--- config.mk ---
export PLATFORM = asap7
export DESIGN_NAME = memory_stage
export DESIGN_NICKNAME = d
export VERILOG_FILES = /design/src/rtl/memory_stage.sv
export SDC_FILE = /design/constraint.sdc
export NUM_CORES = 1
export LEC_CHECK = 0
export BUFFER_PORTS_ARGS = -buffer_cell BUFx2_ASAP7_75t_R
export CAP_MARGIN = 20
export CORE_MARGIN = 2
export CORE_UTILIZATION = 40
export CORNER = TC
export CTS_CLUSTER_DIAMETER = 30
export DETAILED_ROUTE_END_ITERATION = 8
export GPL_TIMING_DRIVEN = 0
export PLACE_DENSITY = 0.72
export SLEW_MARGIN = 10
export SYNTH_ARGS = -nofsm -noshare
export SYNTH_HDL_FRONTEND = slang
export SYNTH_SLANG_ARGS = --single-unit
--- constraint.sdc ---
# times in ps, capacitances in fF
create_clock -name clk -period 260 [get_ports clk]
set_input_delay 26 -clock clk [delete_from_list [all_inputs] [get_ports clk]]
set_output_delay 26 -clock clk [all_outputs]
set_load 2 [all_outputs]
--- src/rtl/memory_stage.sv ---
// Pipeline MEM stage: forwards ALU results in one cycle and holds loads/stores
// in WAIT_MEM until the data memory returns a single-cycle ack.
module memory_stage #(
    parameter int DATA_W = 24,
    parameter int DEST_W = 4,
    parameter int CNT_W  = 16
) (
    input  logic              clk,
    input  logic              rst_n,
    input  logic              in_valid,
    output logic              in_ready,
    input  logic              writeback_enable_in,
    input  logic              mem_read_enable_in,
    input  logic              mem_write_enable_in,
    input  logic [DEST_W-1:0] instruction_dest_in,
    input  logic [DATA_W-1:0] alu_result_in,
    input  logic [DATA_W-1:0] store_data_in,
    output logic              mem_req,
    output logic              mem_we,
    output logic [DATA_W-1:0] mem_addr,
    output logic [DATA_W-1:0] mem_wdata,
    input  logic              mem_ack,
    input  logic [DATA_W-1:0] mem_rdata,
    output logic              writeback_enable,
    output logic              mem_read_enable,
    output logic [DEST_W-1:0] instruction_dest,
    output logic [DATA_W-1:0] mem_read_data,
    output logic [DATA_W-1:0] alu_result,
    output logic              wb_valid,
    output logic [CNT_W-1:0]  mem_wait_cycles
);

    // state    | meaning
    // S_IDLE   | ready for a new bundle; non-memory ops complete here
    // S_WAIT   | load/store outstanding, mem_req held until mem_ack
    localparam logic [0:0] S_IDLE = 1'b0;
    localparam logic [0:0] S_WAIT = 1'b1;

    logic [0:0]        r_state;
    logic              r_mem_we;
    logic [DATA_W-1:0] r_mem_addr;
    logic [DATA_W-1:0] r_mem_wdata;
    logic              r_cap_wb_en;
    logic              r_cap_is_load;
    logic [DEST_W-1:0] r_cap_dest;

    logic              r_wb_valid;
    logic              r_wb_en;
    logic              r_rd_en;
    logic [DEST_W-1:0] r_dest;
    logic [DATA_W-1:0] r_rdata;
    logic [DATA_W-1:0] r_alu;
    logic [CNT_W-1:0]  r_cnt;

    logic w_idle;
    logic w_accept;
    logic w_is_mem;
    logic w_cnt_sat;

    assign w_idle    = (r_state == S_IDLE);
    assign w_accept  = in_valid && w_idle;
    assign w_is_mem  = mem_read_enable_in || mem_write_enable_in;
    assign w_cnt_sat = (r_cnt == {CNT_W{1'b1}});

    always_ff @(posedge clk or negedge rst_n) begin
        if (!rst_n) begin
            r_state       <= S_IDLE;
            r_mem_we      <= 1'b0;
            r_mem_addr    <= '0;
            r_mem_wdata   <= '0;
            r_cap_wb_en   <= 1'b0;
            r_cap_is_load <= 1'b0;
            r_cap_dest    <= '0;
            r_wb_valid    <= 1'b0;
            r_wb_en       <= 1'b0;
            r_rd_en       <= 1'b0;
            r_dest        <= '0;
            r_rdata       <= '0;
            r_alu         <= '0;
            r_cnt         <= '0;
        end else begin
            r_wb_valid <= 1'b0;
            case (r_state)
                S_IDLE: begin
                    if (w_accept) begin
                        if (w_is_mem) begin
                            r_state       <= S_WAIT;
                            // read+write together is treated as a plain load
                            r_mem_we      <= mem_write_enable_in && !mem_read_enable_in;
                            r_mem_addr    <= alu_result_in;
                            r_mem_wdata   <= store_data_in;
                            r_cap_wb_en   <= writeback_enable_in;
                            r_cap_is_load <= mem_read_enable_in;
                            r_cap_dest    <= instruction_dest_in;
                        end else begin
                            r_wb_valid <= 1'b1;
                            r_wb_en    <= writeback_enable_in;
                            r_rd_en    <= 1'b0;
                            r_dest     <= instruction_dest_in;
                            r_rdata    <= '0;
                            r_alu      <= alu_result_in;
                        end
                    end
                end
                S_WAIT: begin
                    if (!w_cnt_sat) begin
                        r_cnt <= r_cnt + {{(CNT_W-1){1'b0}}, 1'b1};
                    end
                    if (mem_ack) begin
                        r_state    <= S_IDLE;
                        r_wb_valid <= 1'b1;
                        r_wb_en    <= r_cap_wb_en;
                        r_rd_en    <= r_cap_is_load;
                        r_dest     <= r_cap_dest;
                        r_rdata    <= r_cap_is_load ? mem_rdata : '0;
                        r_alu      <= r_mem_addr;
                    end
                end
                default: r_state <= S_IDLE;
            endcase
        end
    end

    assign in_ready         = w_idle;
    assign mem_req          = !w_idle;
    assign mem_we           = r_mem_we && !w_idle;
    assign mem_addr         = r_mem_addr;
    assign mem_wdata        = r_mem_wdata;
    assign wb_valid         = r_wb_valid;
    assign writeback_enable = r_wb_en && r_wb_valid;
    assign mem_read_enable  = r_rd_en;
    assign instruction_dest = r_dest;
    assign mem_read_data    = r_rdata;
    assign alu_result       = r_alu;
    assign mem_wait_cycles  = r_cnt;

endmodule

After elaboration in Yosys (flattened, before gate mapping)
Index checks and enable logic that the tools add are counted.
{"block": "totals", "inputBits": 83, "regBits": 127}
{"block": "classes", "mux": 29, "n_eq_ne": 4, "n_bitwise": 2, "n_addsub": 1, "reduce_logical": 9}
{"cell": "24-bit two-way mux", "count": 7}
{"cell": "24-bit one-hot mux with 2 select lines", "count": 2}
{"cell": "16-bit by 1-bit adder with 16-bit output (second input constant)", "count": 1}
{"cell": "16-bit == test (second input constant)", "count": 1}
{"cell": "1-bit two-way mux", "count": 12}
{"cell": "4-bit two-way mux", "count": 3}
{"cell": "1-bit one-hot mux with 2 select lines", "count": 4}
{"cell": "4-bit one-hot mux with 2 select lines", "count": 1}
{"cell": "3-bit AND reduction", "count": 2}
{"cell": "1-bit logical AND", "count": 4}
{"cell": "2-bit != test (second input constant)", "count": 2}
{"cell": "2-bit by 1-bit != test with 1-bit output (second input constant)", "count": 1}
{"cell": "1-bit NOT", "count": 2}
{"cell": "2-bit AND reduction", "count": 1}
{"cell": "1-bit logical NOT", "count": 1}
{"cell": "1-bit logical OR", "count": 1}

Longest topological paths before layout
Gate-level depths: netlist of run 1.
{"block": "logic_depth", "ltp_word": 4, "depth_mapped": 6, "depth_no_buf": 5}

Worst setup path after synthesis of run 1
No wires, ideal clock.
{"block": "synth_path", "kind": "reg2reg", "startpoint": "register r_state", "endpoint": "register r_alu[10] (netlist: alu_result[10])", "t_required_ps": 234.1, "stages_incl_launch_ff": 7, "arrival_time_ps": 248.0, "setup_time_ps": 25.9, "slack_ps": -13.9, "path_cell_list": "DFFASRHQNx1 > AND2x2 > AOI22x1 > INVx1 > BUFx2 > OA211x2 > AOI21x1"}
{"block": "synth_via", "elab_chain_len": 4, "elab_cells_between_ends": 7, "classes_between": "eq/ne (3); mux (1); bitwise (1); reduce/logical (2)"}
{"element": "start, declared", "line_no": "39", "text": "logic [0:0] r_state;"}
{"element": "start signal, assigned", "line_no": "67", "text": "r_state <= S_IDLE;"}
{"element": "start signal, assigned", "line_no": "87", "text": "r_state <= S_WAIT;"}
{"element": "start signal, assigned", "line_no": "110", "text": "r_state <= S_IDLE;"}
{"element": "1-bit NOT (no source line)"}
{"element": "1-bit logical AND", "line_no": "61", "text": "assign w_accept = in_valid && w_idle;"}
{"element": "2-bit by 1-bit != test with 1-bit output (no source line)"}
{"element": "3-bit AND reduction (no source line)"}
{"element": "end signal, assigned", "line_no": "101", "text": "r_alu <= alu_result_in;"}
{"element": "end signal, assigned", "line_no": "116", "text": "r_alu <= r_mem_addr;"}
{"element": "end, declared", "line_no": "52", "text": "logic [DATA_W-1:0] r_alu;"}
Parallel ways exist; a longest one is shown, timed or not.
A chain may end at the register's enable or synchronous reset.

Worst setup path in the final report of run 1
{"block": "layout_path", "startpoint": "register r_state", "endpoint": "register r_alu[6] (netlist: alu_result[6])"}
The elaborated chain is that of the path after synthesis.

==> impl_summary.txt, run 1 <==
----------------------------------------------------
[Worst setup path]
  R2R Path Start ... r_state$_DFF_PN0_
  Kind of capture point of the worst setup path ... flip-flop
  Slowest library cell on the worst path ... DFFASRHQNx1_ASAP7_75t_R
  CP startpoint kind ... flip-flop
  Crit path cell chain ... BUFx3, AND2x4, AOI22x1, INVx3, BUFx6f, OA211x2, AOI21x1
  Signal arrival time at the worst endpoint ... 321 ps
  Critical setup path kind ... reg -> reg
  Highest net fanout along the worst path ... 6
  Peak per-stage delay on the critical path ... 62 ps
  Required time reported for the critical path endpoint ... 320 ps
  Critical Path Source ... r_state$_DFF_PN0_

[Yosys]
  Main synth FF type ... DFFASRHQNx1_ASAP7_75t_R
  Count of state elements after synthesis ... 127
  Commonest cells post-synth ... 127 x DFFASRHQNx1_ASAP7_75t_R, 121 x INVx1_ASAP7_75t_R, 54 x AO21x1_ASAP7_75t_R
  Top cells by area, synth ... DFFASRHQNx1_ASAP7_75t_R 57%, INVx1_ASAP7_75t_R 6.3%, AO21x1_ASAP7_75t_R 5.6%
  Post-synth design cell area ... 84.0 µm²
  Mean instance size in the synthesized netlist ... 0.151 µm²
  Top-area cell type share of the netlist area ... 0.573
  Most instantiated library cell after synthesis ... DFFASRHQNx1_ASAP7_75t_R
  Post-Syn Instances ... 556
  Asr flop ratio synth ... 1.00
  Cell accounting for the most synthesized area ... DFFASRHQNx1_ASAP7_75t_R
  Number of warnings issued by yosys ... 1
  Number of distinct standard cells referenced by the synthesized netlist ... 26
  Portion of the post-synthesis area used by sequential elements ... 0.573

[Timing]
  Final Max Slew Viols ... 0
  Achievable frequency ... ~3.8 GHz
  Slew headroom ... 0.368
  Final worst-path cycle share ... 1.00
  Post-layout minimum cycle time ... 261 ps
  Setup Viol. Count Final ... 1
  Unrepaired setup endpoints after global routing ... yes
  Number of hold violations in the final report ... 0
  Setup ws final ... -0.785 ps
  Clock skew ... 5.70 ps
  Actual transition at the worst max-transition pin ... 202 ps
  Post-route worst hold slack ... 3.16 ps

[GRT]
  Congestion Overflow GR ... 0
  Busiest metal layer after global routing ... M2
  M4 capacity usage during global routing ... 0.0416
  Wire length of the first global-routing pass ... 3760 µm
  GRT M3 Usage ... 0.170
  Via count of the first global-routing pass ... 6,870
  Maximum number of pins on one net before global-route repair ... 46
  Gr usage total ... 0.0862
  GRT M2 Usage ... 0.177

[Clocking]
  Number of buffers added by the clock tree synthesis step ... 17
  CTS sink count ... around 130
  CTS tree ... built
  Clock tree root driver cell ... BUFx4_ASAP7_75t_R
  H-tree depth ... 4
  Register clock-pin slew on the reported worst setup and hold paths ... 15 ps
  Longest Clk Path Bufs ... 2
  Clock latency reported for the late side of the worst-skew pair ... between 80 and 90 ps

[Power and ir drop]
  Combinational cell fraction of total power ... 0.350
  Power per standard cell area ... 15,900 nW/µm²
  Sum of internal, switching and leakage power ... between 2 and 2.5 mW
  Internal Dissipation ... 1.38 mW
  Lkg Pwr ... 96.1 nW
  Peak VDD IR ... 5.54 mV
  Portion of total power attributed to sequential cells ... 0.364
  Share of total power in the clock network ... 0.286
  Net switching fraction of the power ... 0.335
  Switching Power ... 0.697 mW

[Status]
  Status ... finished, violations left
  Violations in the final reports ... negative setup slack

[Routing]
  Count of unresolved DRC violations after routing ... 0
  Detailed router's first-iteration violation count ... 153
  Via count ... 7,431
  Via density per instance ... 5.95
  Total wire length after detailed routing ... 2450 µm
  First-pass iteration count of the detailed router ... 3
  Remaining number of nets flagged by the antenna check after routing ... 0
  Average wire length per cell after detail routing ... 1.96 µm

[Worst hold path]
  Worst min path class ... in -> reg
  Worst Min Path Start ... alu_result_in[16]

[Job]
  Max-Cap Viols ... 0

[Place]
  Port buffer count ... around 200
  RD Place Congestion ... 0.549
  Worst slack at placement ... -43.3 ps
  Detailed-placement wirelength estimate ... 1680 µm

[Die]
  Horiz. Die Dim ... 18.5 µm
  Num ports ... ~200
  Number of standard-cell rows in the floorplan ... 53
  Die height ... 18.5 µm
  Die footprint ... 342 µm²
  Starting density of the core ... 0.407
  Placeable core region ... about 210 µm²

[Final layout]
  Share of post-route cells with drive strength above 1 ... 0.512
  Antenna Cells ... 0
  Final core area utilization ... 0.635
  Total of fill cells in the finished design ... 1,073
  Number of nets at the end of the flow ... about 1,200
  Syn-to-layout area delta ... 55.8%

----------------------------------------------------
==> state kept, by name, indices dropped and copies added, names as in the netlist <==
| register | flops |
|---|---|
| mem_wait_cycles | 16 |
| mem_addr | 24 |
| instruction_dest | 4 |
| r_wb_en | 1 |
| r_cap_is_load | 1 |
| wb_valid | 1 |
| r_mem_we | 1 |
| r_state | 1 |
| alu_result | 24 |
| mem_wdata | 24 |
| r_cap_wb_en | 1 |
| mem_read_data | 24 |
| mem_read_enable | 1 |
| r_cap_dest | 4 |
==> power by group through the flow <==
| stage | clock network [mW] | logic, mW | registers [mW] |
|---|---|---|---|
| 2_1_floorplan | 0 | 0.385 | 0.765 |
| 3_3_place_gp | 0 | 0.618 | 0.776 |
| 3_5_place_dp | 0 | 0.626 | 0.777 |
| 4_1_cts | 0.600 | 0.720 | 0.757 |
| 5_1_grt | 0.620 | 0.768 | 0.765 |
| 6_report | 0.595 | 0.728 | 0.758 |
==> logic make-up after synthesis <==
kind of cell    Yosys count  share of synthesized area
flops                   127                      0.573
other cells               1                   0.000520
xor+xnor                  7                     0.0139
buf+inv                 151                     0.0892
simple gates            117                      0.125
compound gates          153                      0.199
==> path summary, 6_finish.rpt <==
path                                                   end  slack, ps  depth (start not counted)
worst max-delay path             alu_result[6]$_DFFE_PN0P_       -0.8                          7
max in group asynchronous        alu_result[0]$_DFFE_PN0P_        152                          5
worst min-delay path            alu_result[16]$_DFFE_PN0P_          3                          5
worst max register to register   alu_result[6]$_DFFE_PN0P_       -0.8                          7
min in group asynchronous       alu_result[21]$_DFFE_PN0P_         11                          5
worst min register to register  alu_result[15]$_DFFE_PN0P_         57                          1
==> cell usage in the layout (no fill, tap or decap), types with 2 or more instances in the layout <==
| cell type | n |
|---|---|
| OR3x1_ASAP7_75t_R | 10 |
| AOI22x1_ASAP7_75t_R | 5 |
| BUFx2_ASAP7_75t_R | 422 |
| AO22x1_ASAP7_75t_R | 25 |
| AND3x1_ASAP7_75t_R | 2 |
| NAND2x1_ASAP7_75t_R | 29 |
| OR4x1_ASAP7_75t_R | 7 |
| BUFx4f_ASAP7_75t_R | 4 |
| BUFx6f_ASAP7_75t_R | 5 |
| OA21x2_ASAP7_75t_R | 5 |
| OAI21x1_ASAP7_75t_R | 3 |
| NOR2x2_ASAP7_75t_R | 2 |
| INVx1_ASAP7_75t_R | 120 |
| BUFx10_ASAP7_75t_R | 18 |
| AOI21x1_ASAP7_75t_R | 31 |
| BUFx8_ASAP7_75t_R | 3 |
| XNOR2x2_ASAP7_75t_R | 4 |
| XNOR2x1_ASAP7_75t_R | 3 |
| DFFASRHQNx1_ASAP7_75t_R | 127 |
| BUFx3_ASAP7_75t_R | 24 |
| OA211x2_ASAP7_75t_R | 30 |
| TIEHIx1_ASAP7_75t_R | 127 |
| OR2x2_ASAP7_75t_R | 4 |
| NOR2x1_ASAP7_75t_R | 11 |
| AND2x2_ASAP7_75t_R | 47 |
| AO21x1_ASAP7_75t_R | 54 |
| BUFx4_ASAP7_75t_R | 3 |
| INVx3_ASAP7_75t_R | 5 |
| INVx4_ASAP7_75t_R | 4 |
==> per-stage QoR <==
stage | instance area, µm² | cells | TNS (ps)
6_report | 131 | 1249 | -0.785
3_3_place_gp | 108 | 992 | -1523
2_1_floorplan | 89.6 | 682 | -303
5_1_grt | 131 | 1249 | -144
3_5_place_dp | 108 | 994 | -1605
4_1_cts | 129 | 1231 | -1.80
==> routing by layer <==
layer | routed length (µm) | vias to the layer above
M7 | 0 | -
M6 | 0 | 0
M5 | 144 | 0
M4 | 272 | 139
M3 | 1180 | 526
M2 | 861 | 3974
M1 | - | 2792
==> final cells by class <==
cell class                 instances  area (µm²)  area share
tap                              106        3.09      0.0236
tie                              127        5.55      0.0424
clock inverter                     8       0.642     0.00490
buffer                            28        2.58      0.0197
sequential                       127        48.1       0.368
inverter                         122        5.38      0.0411
clock buffer                      23        4.37      0.0334
timing repair buffer             431        32.6       0.249
multi-input combinational        277        28.5       0.218
==> what timing repair did <==
| action | CTS | global route |
|---|---|---|
| pin swaps | 2 | 3 |
| hold buffers | 192 | 8 |
| setup buffers | 12 | 9 |
| endpoints found under the setup margin | 78 | 37 |
| hold endpoints to repair | 153 | 9 |
| gates resized for setup | 26 | 2 |
| cloned | 3 | 1 |
==> worst max-delay path: cells and delay by family (launching register included) <==
family | cells | cell delay [ps]
and+or+nand+nor | 1 | 21
buffers and inverters | 3 | 76
DFF | 1 | 62
AOI/OAI and AO/OA | 3 | 77
Note: power is estimated with default switching activity, not from simulation.
==> run 2, diff against run 1 <==
- ABC_AREA: unset -> 0
- SETUP_SLACK_MARGIN: unset -> 2.0
==> impl_summary.txt, run 2 (synthesized netlist as in run 1, its figures left out) <==
----------------------------------------------------
[Final layout]
  Antenna Cells ... 0 (unchanged)
  Most frequent standard cell in the layout excluding fill and tap cells ... BUFx2_ASAP7_75t_R
  Commonest non-fill, non-tap cells in the layout ... 418 x BUFx2_ASAP7_75t_R, 127 x DFFASRHQNx1_ASAP7_75t_R, 127 x TIEHIx1_ASAP7_75t_R, 120 x INVx1_ASAP7_75t_R, 54 x AO21x1_ASAP7_75t_R
  Syn-to-layout area delta ... 56.0%
  Number of nets at the end of the flow ... 1,214 (unchanged)
  Share of post-route cells with drive strength above 1 ... 0.512 (unchanged)
  Final core area utilization ... 0.635 (+0.000777)

[Worst setup path]
  R2R Setup Slk ... 1 ps (+2 ps)
  R2R cell count ... 7 (unchanged)
  Kind of capture point of the worst setup path ... flip-flop
  Crit path max-delay family ... compound AO/OA/AOI/OAI gates
  R2R Path Start ... r_state$_DFF_PN0_
  Signal arrival time at the worst endpoint ... 319 ps (-2 ps)
  Highest net fanout along the worst path ... 6 (unchanged)
  Worst r2r dst ... alu_result[6]$_DFFE_PN0P_
  Required time reported for the critical path endpoint ... 320 ps (about the same)
  Peak per-stage delay on the critical path ... 61 ps (about the same)
  CP startpoint kind ... flip-flop
  Worst path buffer plus inverter count ... 3 (unchanged)
  Crit path cell chain ... BUFx3, AND2x4, AOI22x1, INVx3, BUFx6f, OA211x2, AOI21x1
  Critical Path Source ... r_state$_DFF_PN0_
  Slowest library cell on the worst path ... DFFASRHQNx1_ASAP7_75t_R
  Critical setup path kind ... reg -> reg

[Power and ir drop]
  Portion of total power attributed to sequential cells ... 0.362 (-0.002)
  Lkg Pwr ... 96.5 nW (+0.46%)
  Internal Dissipation ... 1.39 mW (+0.37%)
  Peak VDD IR ... 5.45 mV (-1.6%)
  Net switching fraction of the power ... 0.335 (-0.000476)
  Combinational cell fraction of total power ... 0.353 (+0.003)
  Switching Power ... 0.698 mW (+0.15%)
  Power per standard cell area ... 15,900 nW/µm² (+0.17%)
  Share of total power in the clock network ... 0.285 (about the same)
  Sum of internal, switching and leakage power ... 2.09 mW (+0.29%)

[Routing]
  Via density per instance ... 5.93 (-0.27%)
  M4 routed wirelength ... 264 µm (-2.9%)
  Detailed router's first-iteration violation count ... 166 (+8.5%)
  Total wire length after detailed routing ... 2440 µm (-0.45%)
  Via count ... 7,411 (-0.27%)
  Average wire length per cell after detail routing ... 1.96 µm (-0.45%)
  WL M2 ... 864 µm (+0.35%)
  First-pass iteration count of the detailed router ... 4 (+1)
  Remaining number of nets flagged by the antenna check after routing ... 0 (unchanged)
  Total M3 wirelength after detailed routing ... 1170 µm (-0.68%)
  Count of unresolved DRC violations after routing ... 0 (unchanged)

[Die]
  Placeable core region ... 206 µm² (unchanged)
  Num ports ... 205 (unchanged)
  Die height ... 18.5 µm (unchanged)
  Horiz. Die Dim ... 18.5 µm (unchanged)
  Starting density of the core ... 0.407 (unchanged)
  Die footprint ... 342 µm² (unchanged)
  Number of standard-cell rows in the floorplan ... 53 (unchanged)

[Timing]
  Post-layout minimum cycle time ... 259 ps (-1.93 ps)
  Post-route worst hold slack ... 2.71 ps (-0.448 ps)
  Unrepaired setup endpoints after global routing ... yes
  Final Max Slew Viols ... 0 (unchanged)
  Setup Viol. Count Final ... 0 (-1)
  Number of hold violations in the final report ... 0 (unchanged)
  Clock skew ... 4.80 ps (-0.907 ps)
  Achievable frequency ... 3.86 GHz (+0.75%)
  Final worst-path cycle share ... 0.996 (-0.00742)
  Slew headroom ... 0.378 (+0.0108)
  Actual transition at the worst max-transition pin ... 199 ps (-3.46 ps)
  Setup ws final ... 1.14 ps (+1.93 ps)

[Clocking]
  Longest Clk Path Bufs ... 2 (unchanged)
  H-tree depth ... 4 (unchanged)
  CTS tree ... built
  Clock latency reported for the late side of the worst-skew pair ... 83 ps (about the same)
  Clock tree root driver cell ... BUFx4_ASAP7_75t_R
  CTS sink count ... 127 (unchanged)
  Register clock-pin slew on the reported worst setup and hold paths ... 14 ps (about the same)
  Number of buffers added by the clock tree synthesis step ... 17 (unchanged)

[GRT]
  Wire length of the first global-routing pass ... 3780 µm (+0.32%)
  Maximum number of pins on one net before global-route repair ... 46 (unchanged)
  Via count of the first global-routing pass ... 6,902 (+0.47%)
  Gr usage total ... 0.0864 (+0.000259)
  Congestion Overflow GR ... 0 (unchanged)

[Worst hold path]
  Worst min path class ... in -> reg
  Worst-case hold path end point ... alu_result[16]$_DFFE_PN0P_
  Worst Min Path Start ... alu_result_in[16]
  Worst hold path depth ... 5 (unchanged)

[Place]
  Detailed-placement wirelength estimate ... 1680 µm (unchanged)
  RD Place Congestion ... 0.549 (unchanged)
  Port buffer count ... 204 (unchanged)
  Worst slack at placement ... -43.3 ps (unchanged)

[Job]
  Max-Cap Viols ... 0 (unchanged)

[Status]
  Status ... completed

----------------------------------------------------
## run 2: worst register-to-register path, stage delays in order, from the launching register on
cell and delay [ps]:
DFFASRHQNx1_ASAP7_75t_R 61, BUFx3_ASAP7_75t_R 26, AND2x4_ASAP7_75t_R 20, AOI22x1_ASAP7_75t_R 26, INVx3_ASAP7_75t_R 26, BUFx6f_ASAP7_75t_R 26, OA211x2_ASAP7_75t_R 37, AOI21x1_ASAP7_75t_R 15
## run 2: per-layer routing
layer  GRT usage  share of wire
M7             0              0
M6             0              0
M5        0.0347          0.060
M4        0.0395           0.11
M3         0.171           0.48
M2         0.179           0.35
## run 2: cell type report
class	instances	area [µm²]
Buffer	28	2.64
Multi-Input combinational cell	277	28.5
Tie cell	127	5.55
Inverter	122	5.38
Clock buffer	23	4.37
Tap cell	106	3.09
Clock inverter	8	0.642
Fill cell	1068	75.2
Timing Repair Buffer	431	32.7
Sequential cell	127	48.1
## run 2: worst max-delay path by stage
stage	endpoint	slack, ps	cells past startpoint
finish	alu_result[6]$_DFFE_PN0P_	1	7
global route	alu_result[6]$_DFFE_PN0P_	-6	7
CTS	mem_we	-1	5
detailed placement	alu_result[3]$_DFFE_PN0P_	-43	6
global placement	alu_result[9]$_DFFE_PN0P_	-42	6
floorplan	alu_result[17]$_DFFE_PN0P_	-10	6
## run 2: power groups by stage
stage                     Sequential [mW]  Clock, mW  Combinational, mW
after floorplan                     0.765          0              0.385
after global placement              0.776          0              0.618
after detailed placement            0.777          0              0.626
after CTS                           0.755      0.600              0.736
after global routing                0.762      0.620              0.778
final                               0.755      0.595              0.737
## run 2: repair_timing
item                                   in CTS  in global routing
resized for setup                          36                  2
setup buffers                              17                  5
setup endpoints to repair                  81                 37
gates cloned                                3                  0
endpoints found under the hold margin     153                  9
hold buffers                              192                  8
pin swaps                                   2                  4
## run 2: metrics by stage
step           setup TNS, ps  std cells  cell area [µm²]
2_1_floorplan           -303        682             89.6
3_3_place_gp           -1523        992              108
3_5_place_dp           -1605        994              108
4_1_cts                -1.75       1237              130
5_1_grt                -92.5       1249              131
6_report                   0       1249              131
==> run 3, diff against run 2 <==
- PLACE_DENSITY: 0.72 -> 0.7
- clock period: 260 -> 290 ps (I/O delays scaled with it)
==> impl_summary.txt, run 3 (synthesized netlist as in run 1, its figures left out) <==
----------------------------------------------------
[Clocking]
  Number of buffers added by the clock tree synthesis step ... 17 (unchanged)
  CTS tree ... built
  Longest Clk Path Bufs ... 2 (unchanged)
  Register clock-pin slew on the reported worst setup and hold paths ... 15 ps (about the same)
  Clock tree root driver cell ... BUFx4_ASAP7_75t_R
  H-tree depth ... 4 (unchanged)
  CTS sink count ... 127 (unchanged)
  Clock latency reported for the late side of the worst-skew pair ... 82 ps (about the same)

[Timing]
  Final Max Slew Viols ... 0 (unchanged)
  Post-layout minimum cycle time ... 283 ps (+23.8 ps)
  Post-route worst hold slack ... 3.83 ps (+1.11 ps)
  Setup Viol. Count Final ... 0 (unchanged)
  Actual transition at the worst max-transition pin ... 128 ps (-70.4 ps)
  Slew headroom ... 0.598 (+0.220)
  Aggregate negative setup slack ... 0 ps (unchanged)
  Setup ws final ... 7.32 ps (+6.18 ps)
  Final worst-path cycle share ... 0.975 (-0.0208)
  Unrepaired setup endpoints after global routing ... yes
  Achievable frequency ... 3.54 GHz (-8.4%)
  Number of hold violations in the final report ... 0 (unchanged)
  Clock skew ... 4.98 ps (+0.189 ps)

[Die]
  Number of standard-cell rows in the floorplan ... 53 (unchanged)
  Starting density of the core ... 0.407 (unchanged)
  Num ports ... 205 (unchanged)
  Die footprint ... 342 µm² (unchanged)
  Die height ... 18.5 µm (unchanged)
  Placeable core region ... 206 µm² (unchanged)
  Horiz. Die Dim ... 18.5 µm (unchanged)

[Worst setup path]
  Highest net fanout along the worst path ... 10 (+4)
  Required time reported for the critical path endpoint ... 353 ps (+32 ps)
  Critical setup path kind ... reg -> reg
  R2R cell count ... 7 (unchanged)
  CP startpoint kind ... flip-flop
  R2R Path Start ... r_state$_DFF_PN0_
  Critical Path Source ... r_state$_DFF_PN0_
  Signal arrival time at the worst endpoint ... 346 ps (+26 ps)
  Kind of capture point of the worst setup path ... flip-flop

[Job]
  Max-Cap Viols ... 0 (unchanged)

[Place]
  RD Place Congestion ... 0.561 (+2.1%)
  Cell count after placement ... 994 (unchanged)
  Worst slack at placement ... -24.3 ps (+18.9 ps)
  Detailed-placement wirelength estimate ... 1670 µm (-0.28%)
  Port buffer count ... 204 (unchanged)
  Dpl cell area ... 108 µm² (about the same)

[Worst hold path]
  Worst hold path depth ... 4 (-1)
  Worst min path class ... in -> reg
  Worst Min Path Start ... mem_read_enable_in

[Routing]
  Via density per instance ... 5.92 (-0.20%)
  Count of unresolved DRC violations after routing ... 0 (unchanged)
  Average wire length per cell after detail routing ... 1.95 µm (-0.11%)
  Via count ... 7,183 (-3.1%)
  Total wire length after detailed routing ... 2370 µm (-3.0%)
  Remaining number of nets flagged by the antenna check after routing ... 0 (unchanged)
  First-pass iteration count of the detailed router ... 4 (unchanged)
  Detailed router's first-iteration violation count ... 139 (-16%)

[Final layout]
  Syn-to-layout area delta ... 51.6%
  Total of fill cells in the finished design ... 1,095 (+2.5%)
  Final non-filler cell total ... 1,213 (-2.9%)
  Number of nets at the end of the flow ... 1,177 (-3.0%)
  Final core area utilization ... 0.617 (-0.0179)
  Footprint of the multi-input gates ... 28.4 µm² (-0.61%)
  Antenna Cells ... 0 (unchanged)
  Post-route cell area ... 127 µm² (-2.8%)
  Commonest non-fill, non-tap cells in the layout ... 412 x BUFx2_ASAP7_75t_R, 127 x DFFASRHQNx1_ASAP7_75t_R, 127 x TIEHIx1_ASAP7_75t_R, 121 x INVx1_ASAP7_75t_R, 54 x AO21x1_ASAP7_75t_R
  FF/Latch Area ... 48.1 µm² (unchanged)
  Most frequent standard cell in the layout excluding fill and tap cells ... BUFx2_ASAP7_75t_R
  Share of post-route cells with drive strength above 1 ... 0.493 (-0.0186)

[Status]
  Status ... completed

[GRT]
  Via count of the first global-routing pass ... 6,693 (-3.0%)
  Gr usage total ... 0.0825 (-0.00396)
  Wire length of the first global-routing pass ... 3590 µm (-5.0%)
  Congestion Overflow GR ... 0 (unchanged)
  Maximum number of pins on one net before global-route repair ... 52 (+13%)

[Power and ir drop]
  Power per standard cell area ... 14,500 nW/µm² (-8.7%)
  Sum of internal, switching and leakage power ... 1.85 mW (-11%)
  Lkg Pwr ... 91.6 nW (-5.1%)
  Peak VDD IR ... 4.70 mV (-14%)

----------------------------------------------------
==> run 3: routing by layer <==
metal | track usage | vias up | wire length (µm)
M7 | 0 | - | 0
M6 | 0 | 0 | 0
M5 | 0.0350 | 0 | 140
M4 | 0.0393 | 132 | 288
M3 | 0.159 | 516 | 1100
M2 | 0.172 | 3816 | 837
M1 | - | 2719 | -
==> run 3: layout make-up <==
type / instances / area share
flip-flops and latches: 127 / 0.378
well taps: 106 / 0.0243
plain buffers: 28 / 0.0166
tie cells: 127 / 0.0436
clock buffers: 25 / 0.0357
inverters: 122 / 0.0420
multi-input cells: 277 / 0.223
clock inverters: 7 / 0.00458
repair buffers: 394 / 0.233
==> run 3: worst paths after layout <==
path	end	slack (ps)
min in group asynchronous	alu_result[20]$_DFFE_PN0P_	19
setup reg to reg	mem_read_data[8]$_DFFE_PN0P_	7
hold reg to reg	alu_result[23]$_DFFE_PN0P_	57
hold / removal	r_mem_we$_DFFE_PN0P_	4
max in group asynchronous	alu_result[23]$_DFFE_PN0P_	206
setup / recovery	mem_read_data[8]$_DFFE_PN0P_	7
==> run 3: power by group <==
| group | total [mW] | leakage [nW] | internal [mW] | switching (mW) |
|---|---|---|---|---|
| clock network | 0.541 | 7.30 | 0.327 | 0.214 |
| logic | 0.626 | 62.8 | 0.303 | 0.323 |
| registers | 0.686 | 21.4 | 0.605 | 0.0801 |
| total | 1.85 | 91.6 | 1.24 | 0.617 |
==> run 3: critical path: stages (launching register included) <==
cell and delay, ps:
DFFASRHQNx1_ASAP7_75t_R 75, AND2x2_ASAP7_75t_R 37, AOI22x1_ASAP7_75t_R 23, BUFx3_ASAP7_75t_R 28, BUFx6f_ASAP7_75t_R 19, BUFx2_ASAP7_75t_R 28
AO22x1_ASAP7_75t_R 30, BUFx2_ASAP7_75t_R 19
==> run 3: what timing repair did <==
item	CTS	global route
pin swaps	1	0
hold buffers	167	14
resized for setup	1	1
setup buffers	6	1
setup endpoints to repair	30	7
endpoints found under the hold margin	139	14
